===== config.mk =====
export PLATFORM = ihp-sg13g2
export DESIGN_NAME = bin_to_bcd_seq
export DESIGN_NICKNAME = d
export VERILOG_FILES = /design/src/rtl/bin_to_bcd_seq.sv
export SDC_FILE = /design/constraint.sdc
export NUM_CORES = 1
export LEC_CHECK = 0
export BUFFER_PORTS_ARGS = -buffer_cell sg13g2_buf_2
export CAP_MARGIN = 25
export CORE_MARGIN = 20
export CORE_UTILIZATION = 50
export CTS_BUF_LIST = sg13g2_buf_4 sg13g2_buf_8
export DETAILED_ROUTE_END_ITERATION = 8
export PLACE_DENSITY = 0.82
export SYNTH_ARGS = -nofsm -noshare
export SYNTH_HDL_FRONTEND = slang
export SYNTH_SLANG_ARGS = --single-unit

===== constraint.sdc =====
create_clock -name clk -period 3.4 [get_ports clk]
set_input_delay 0.34 -clock clk [delete_from_list [all_inputs] [get_ports clk]]
set_output_delay 0.34 -clock clk [all_outputs]
set_load 0.01 [all_outputs]

===== src/rtl/bin_to_bcd_seq.sv =====
// Iterative double-dabble binary-to-BCD converter, one input bit per clock.
// Produces packed BCD digits, a leading-zero mask and a saturation flag.
module bin_to_bcd_seq #(
    parameter int unsigned BIN_WIDTH = 20,
    parameter int unsigned DIGITS    = 6
) (
    input  logic                    clk,
    input  logic                    reset,
    input  logic                    start,
    input  logic [BIN_WIDTH-1:0]    bin_in,
    output logic                    busy,
    output logic                    done,
    output logic [4*DIGITS-1:0]     bcd_out,
    output logic [DIGITS-1:0]       digit_valid,
    output logic                    overflow
);

    localparam int unsigned ACC_DIGITS = 10;
    localparam int unsigned ACC_W      = 4 * ACC_DIGITS;
    localparam int unsigned OUT_W      = 4 * DIGITS;
    localparam int unsigned CNT_W      = 6;

    localparam logic [1:0] ST_IDLE   = 2'd0;
    localparam logic [1:0] ST_SHIFT  = 2'd1;
    localparam logic [1:0] ST_FINISH = 2'd2;

    logic [1:0]           state_q, state_d;
    logic [BIN_WIDTH-1:0] shift_q, shift_d;
    logic [ACC_W-1:0]     acc_q,   acc_d;
    logic [CNT_W-1:0]     cnt_q,   cnt_d;
    logic                 busy_q,  busy_d;
    logic                 done_q,  done_d;
    logic [OUT_W-1:0]     bcd_q,   bcd_d;
    logic [DIGITS-1:0]    valid_q, valid_d;
    logic                 ovf_q,   ovf_d;

    logic [ACC_W-1:0]     adj_c;
    logic                 hi_nz_c;
    logic [DIGITS-1:0]    exact_valid_c;
    logic                 any_nz_c;

    // Accumulator helpers: add-3 correction, upper-digit overflow and leading-zero mask
    always_comb begin
        adj_c         = acc_q;
        hi_nz_c       = |acc_q[ACC_W-1:OUT_W];
        exact_valid_c = '0;
        any_nz_c      = 1'b0;
        for (int i = 0; i < int'(ACC_DIGITS); i++) begin
            if (acc_q[4*i +: 4] >= 4'd5) begin
                adj_c[4*i +: 4] = acc_q[4*i +: 4] + 4'd3;
            end
        end
        for (int i = int'(DIGITS) - 1; i >= 0; i--) begin
            any_nz_c         = any_nz_c | (acc_q[4*i +: 4] != 4'd0);
            exact_valid_c[i] = any_nz_c;
        end
        exact_valid_c[0] = 1'b1;
    end

    // Next-state and registered-output logic
    always_comb begin
        state_d = state_q;
        shift_d = shift_q;
        acc_d   = acc_q;
        cnt_d   = cnt_q;
        busy_d  = busy_q;
        done_d  = 1'b0;
        bcd_d   = bcd_q;
        valid_d = valid_q;
        ovf_d   = ovf_q;

        case (state_q)
            ST_IDLE: begin
                if (start) begin
                    shift_d = bin_in;
                    acc_d   = '0;
                    cnt_d   = CNT_W'(BIN_WIDTH);
                    busy_d  = 1'b1;
                    state_d = ST_SHIFT;
                end
            end
            ST_SHIFT: begin
                acc_d   = {adj_c[ACC_W-2:0], shift_q[BIN_WIDTH-1]};
                shift_d = shift_q << 1;
                cnt_d   = cnt_q - CNT_W'(1);
                if (cnt_q == CNT_W'(1)) begin
                    state_d = ST_FINISH;
                end
            end
            ST_FINISH: begin
                done_d  = 1'b1;
                busy_d  = 1'b0;
                state_d = ST_IDLE;
                if (hi_nz_c) begin
                    ovf_d   = 1'b1;
                    bcd_d   = {DIGITS{4'h9}};
                    valid_d = '1;
                end else begin
                    ovf_d   = 1'b0;
                    bcd_d   = acc_q[OUT_W-1:0];
                    valid_d = exact_valid_c;
                end
            end
            default: begin
                busy_d  = 1'b0;
                state_d = ST_IDLE;
            end
        endcase
    end

    // State and output registers with synchronous reset
    always_ff @(posedge clk) begin
        if (reset) begin
            state_q <= ST_IDLE;
            shift_q <= '0;
            acc_q   <= '0;
            cnt_q   <= '0;
            busy_q  <= 1'b0;
            done_q  <= 1'b0;
            bcd_q   <= '0;
            valid_q <= DIGITS'(1);
            ovf_q   <= 1'b0;
        end else begin
            state_q <= state_d;
            shift_q <= shift_d;
            acc_q   <= acc_d;
            cnt_q   <= cnt_d;
            busy_q  <= busy_d;
            done_q  <= done_d;
            bcd_q   <= bcd_d;
            valid_q <= valid_d;
            ovf_q   <= ovf_d;
        end
    end

    assign busy        = busy_q;
    assign done        = done_q;
    assign bcd_out     = bcd_q;
    assign digit_valid = valid_q;
    assign overflow    = ovf_q;

endmodule


==> impl_metrics.tcl <==
set metrics [dict create \
    antenna_found_initial 0 \
    grt_use_total_pct 7.34 \
    area_delta_synth_final_pct 14.2 \
    grt_pass1_vias 4141 \
    cts_max_path_buffers 2 \
    crit_chain "nor2b_1 -> nand2_1 -> buf_1 -> buf_1 -> buf_1 -> o21ai_1" \
    cts_root_buf "buf_4" \
    post-route-min-period_ns 1.61 \
    drv_fanout 1 \
    htreeDepth 4 \
    drc_errors 0 \
    cp-startpoint "state_q[0]$_SDFFE_PP0P_" \
    die_h_um 177 \
    final_core_util_pct 59.3 \
    hold_viol_final 0 \
    cts_resized 0 \
    setup_tns_ns 0 \
    diodes 0 \
    vias_per_cell 5.86 \
    final.setup_skew_ns 0.00434 \
    coreArea_mm2 0.0181 \
    grt_pass1_wl_um 26400 \
    tap_cells 0 \
    critPathCapture "acc_q[13]$_SDFFE_PP0P_" \
    synth_seq_cells 100 \
    max-vdd-ir-drop_uv 3060 \
    die_x_um 177 \
    clk_pin_slew_ns 0.04 \
    fin_ws_ns 1.79 \
    yosys_warnings 1 \
    fmax_mhz 619 \
    syn-instance-count 571 \
    status "finished with violations" \
    crit_path_max_fanout 8 \
    avgRoutedWirePerCell_um 22.9 \
    end_kind "flop" \
    synth_area_mm2 0.00941 \
    layout_worst_path_cycle_share_pct 47.5 \
    boundaryPins 56 \
    multi_input_area_mm2 0.00380 \
    crit_path_max_incr_delay_ns 0.28 \
    start_util_pct 52.0 \
    arrival_ns 1.82 \
    register_area_mm2 0.00490 \
    grt_overflow 0 \
    wirelength_um 16800 \
    drt-initial-drc-count 228 \
    cts_inserted_buffers 17 \
    first_pass_iters 5 \
    dieArea_mm2 0.0314 \
    vias 4299 \
    path_class "reg -> reg" \
    num_rows 35 \
    dp_hpwl_um 12700 \
    io_buffers 54 \
    hold_buffers 0 \
    cp-start-kind "flop" \
    cts_sinks 100 \
    violations "max-fanout violations" \
    layout-drive-gt1-share_pct 13.2 \
    cpMostUsedCell "buf_1" \
    r2r_end "acc_q[13]$_SDFFE_PP0P_" \
    slew_headroom_pct 85.1 \
    p_total_mw 2.44 \
    hp-class "in -> reg" \
    worst_slew_pin_slew_ns 0.373 \
    antenna_left 0 \
    clock_latency_ns 0.34 \
    cp.required_ns 3.61 \
    slowest_stage "nor2b_1" \
    synth_cell_types 30 \
    power_leakage_nw 511 \
    setup_violations 0 \
    max_cap_viol_count 0 \
    rsz0062_at_grt "false" \
    r2r-start "state_q[0]$_SDFFE_PP0P_" \
    syn_area_per_cell_um2 16.5 \
    power_density_mw_per_mm2 227 \
    cts_tree "built" \
    fill_cells 965 \
    grt_start_max_net_pins 17 \
    nets 746 \
    ys_seq_area_share_pct 52.1 \
    maxSlewViolCount 0 \
    dp_slack_ns 1.82 \
    cts_setup_buffers 0 \
    worst_r2r_path_depth 6 \
    r2r_setup_slack_ns 1.79 \
    gp_routability_congestion 0.520 \
]
[logic make-up after synthesis]
group / Yosys count / synth area share, %
buffers and inverters: 75 / 7.43
AOI/OAI and AO/OA: 157 / 16.7
muxes: 20 / 3.86
other: 1 / 0.0772
DFF: 100 / 52.1
xor gates and xnor gates: 9 / 1.39
and+or+nand+nor: 209 / 18.5
[routing by layer]
metal | up-vias | GRT usage, % | wire length [µm]
Metal4 | 5 | 0.0874 | 763
Metal2 | 1929 | 19.0 | 8690
Metal1 | 2226 | - | -
Metal3 | 139 | 11.2 | 7290
Metal5 | - | 0 | 34
[critical path: cells and delay by family, from the launching register on]
family | cells | cell delay, ns
AO/OA/AOI/OAI | 1 | 0.12
flip-flops | 1 | 0.25
buffers and inverters | 3 | 0.55
AND/OR/NAND/NOR | 2 | 0.56
[cell type report]
class,count,share of cell area (%)
clock buffer,17,3.65
sequential,100,45.6
tie,101,6.83
clock inverter,12,0.608
multi-input combinational,395,35.4
timing repair buffer,89,6.93
inverter,19,0.963
[how the worst min path moves through the flow]
| stage | start | endpoint | slack [ns] | cells after the start |
|---|---|---|---|---|
| 2_1_floorplan | shift_q[19]$_SDFFE_PP0P_ | acc_q[0]$_SDFFE_PP0P_ | 0.28 | 2 |
| 3_3_place_gp | shift_q[19]$_SDFFE_PP0P_ | acc_q[0]$_SDFFE_PP0P_ | 0.29 | 2 |
| 3_5_place_dp | shift_q[19]$_SDFFE_PP0P_ | acc_q[0]$_SDFFE_PP0P_ | 0.29 | 2 |
| 4_1_cts | reset | cnt_q[0]$_SDFFE_PP0P_ | 0.16 | 2 |
| 5_1_grt | reset | cnt_q[0]$_SDFFE_PP0P_ | 0.16 | 2 |
| 6_report | reset | cnt_q[0]$_SDFFE_PP0P_ | 0.18 | 2 |
[registers in the layout, indices dropped and copies added, names as in the netlist]
name	cells
acc_q	40
busy	1
overflow	1
done	1
digit_valid	5
cnt_q	6
state_q	2
shift_q	20
bcd_out	24
[cells in the mapped netlist]
library cell	number	area, µm²
nor2_2	1	10.9
a21oi_2	20	290
nand3_1	2	18.1
dfrbpq_1	100	4900
o21ai_1	89	807
buf_4	4	58.1
a22oi_1	11	119
or2_1	8	72.6
and2_1	1	9.07
nand4_1	3	32.7
buf_2	13	118
nor2_1	76	552
nor4_1	11	120
tiehi	1	7.26
nand2b_1	4	36.3
a21oi_1	33	299
mux2_1	20	363
nor4_2	5	109
and3_1	2	25.4
nor3_1	21	191
buf_8	6	142
nand2_1	70	508
xnor2_1	6	87.1
inv_1	19	103
buf_16	1	45.4
buf_1	32	232
xor2_1	3	43.5
nand3b_1	3	38.1
nor2b_1	2	18.1
a21o_1	4	50.8
[cells in the final DEF (no fill, tap or decap), types with 4 or more instances in the layout]
| cell | synthesis | layout |
|---|---|---|
| a21o_1 | 4 | 4 |
| dfrbpq_1 | 100 | 100 |
| buf_8 | 6 | 16 |
| xnor2_1 | 6 | 6 |
| inv_1 | 19 | 31 |
| a22oi_1 | 11 | 11 |
| mux2_1 | 20 | 20 |
| buf_1 | 32 | 35 |
| nand2b_1 | 4 | 4 |
| o21ai_1 | 89 | 89 |
| nor3_1 | 21 | 21 |
| nand2_1 | 70 | 70 |
| a21oi_1 | 33 | 33 |
| or2_1 | 8 | 8 |
| nor4_2 | 5 | 5 |
| a21oi_2 | 20 | 20 |
| tiehi | 1 | 101 |
| nor4_1 | 11 | 11 |
| nor2_1 | 76 | 76 |
| buf_2 | 13 | 54 |
[report_power, final]
| group | internal [mW] | switching [mW] |
|---|---|---|
| clock | 0.366 | 0.294 |
| sequential | 1.63 | 0.0147 |
| combinational | 0.0527 | 0.0818 |
| total | 2.05 | 0.390 |
[through the flow]
stage | std cells | hold WS, ns | cell area [µm²]
global route | 733 | 0.160 | 10700
floorplan | 671 | 0.278 | 10100
global placement | 704 | 0.289 | 10300
CTS | 733 | 0.160 | 10700
finish | 733 | 0.179 | 10700
detailed placement | 704 | 0.293 | 10300
No activity file was read; power rests on OpenSTA's default activity.
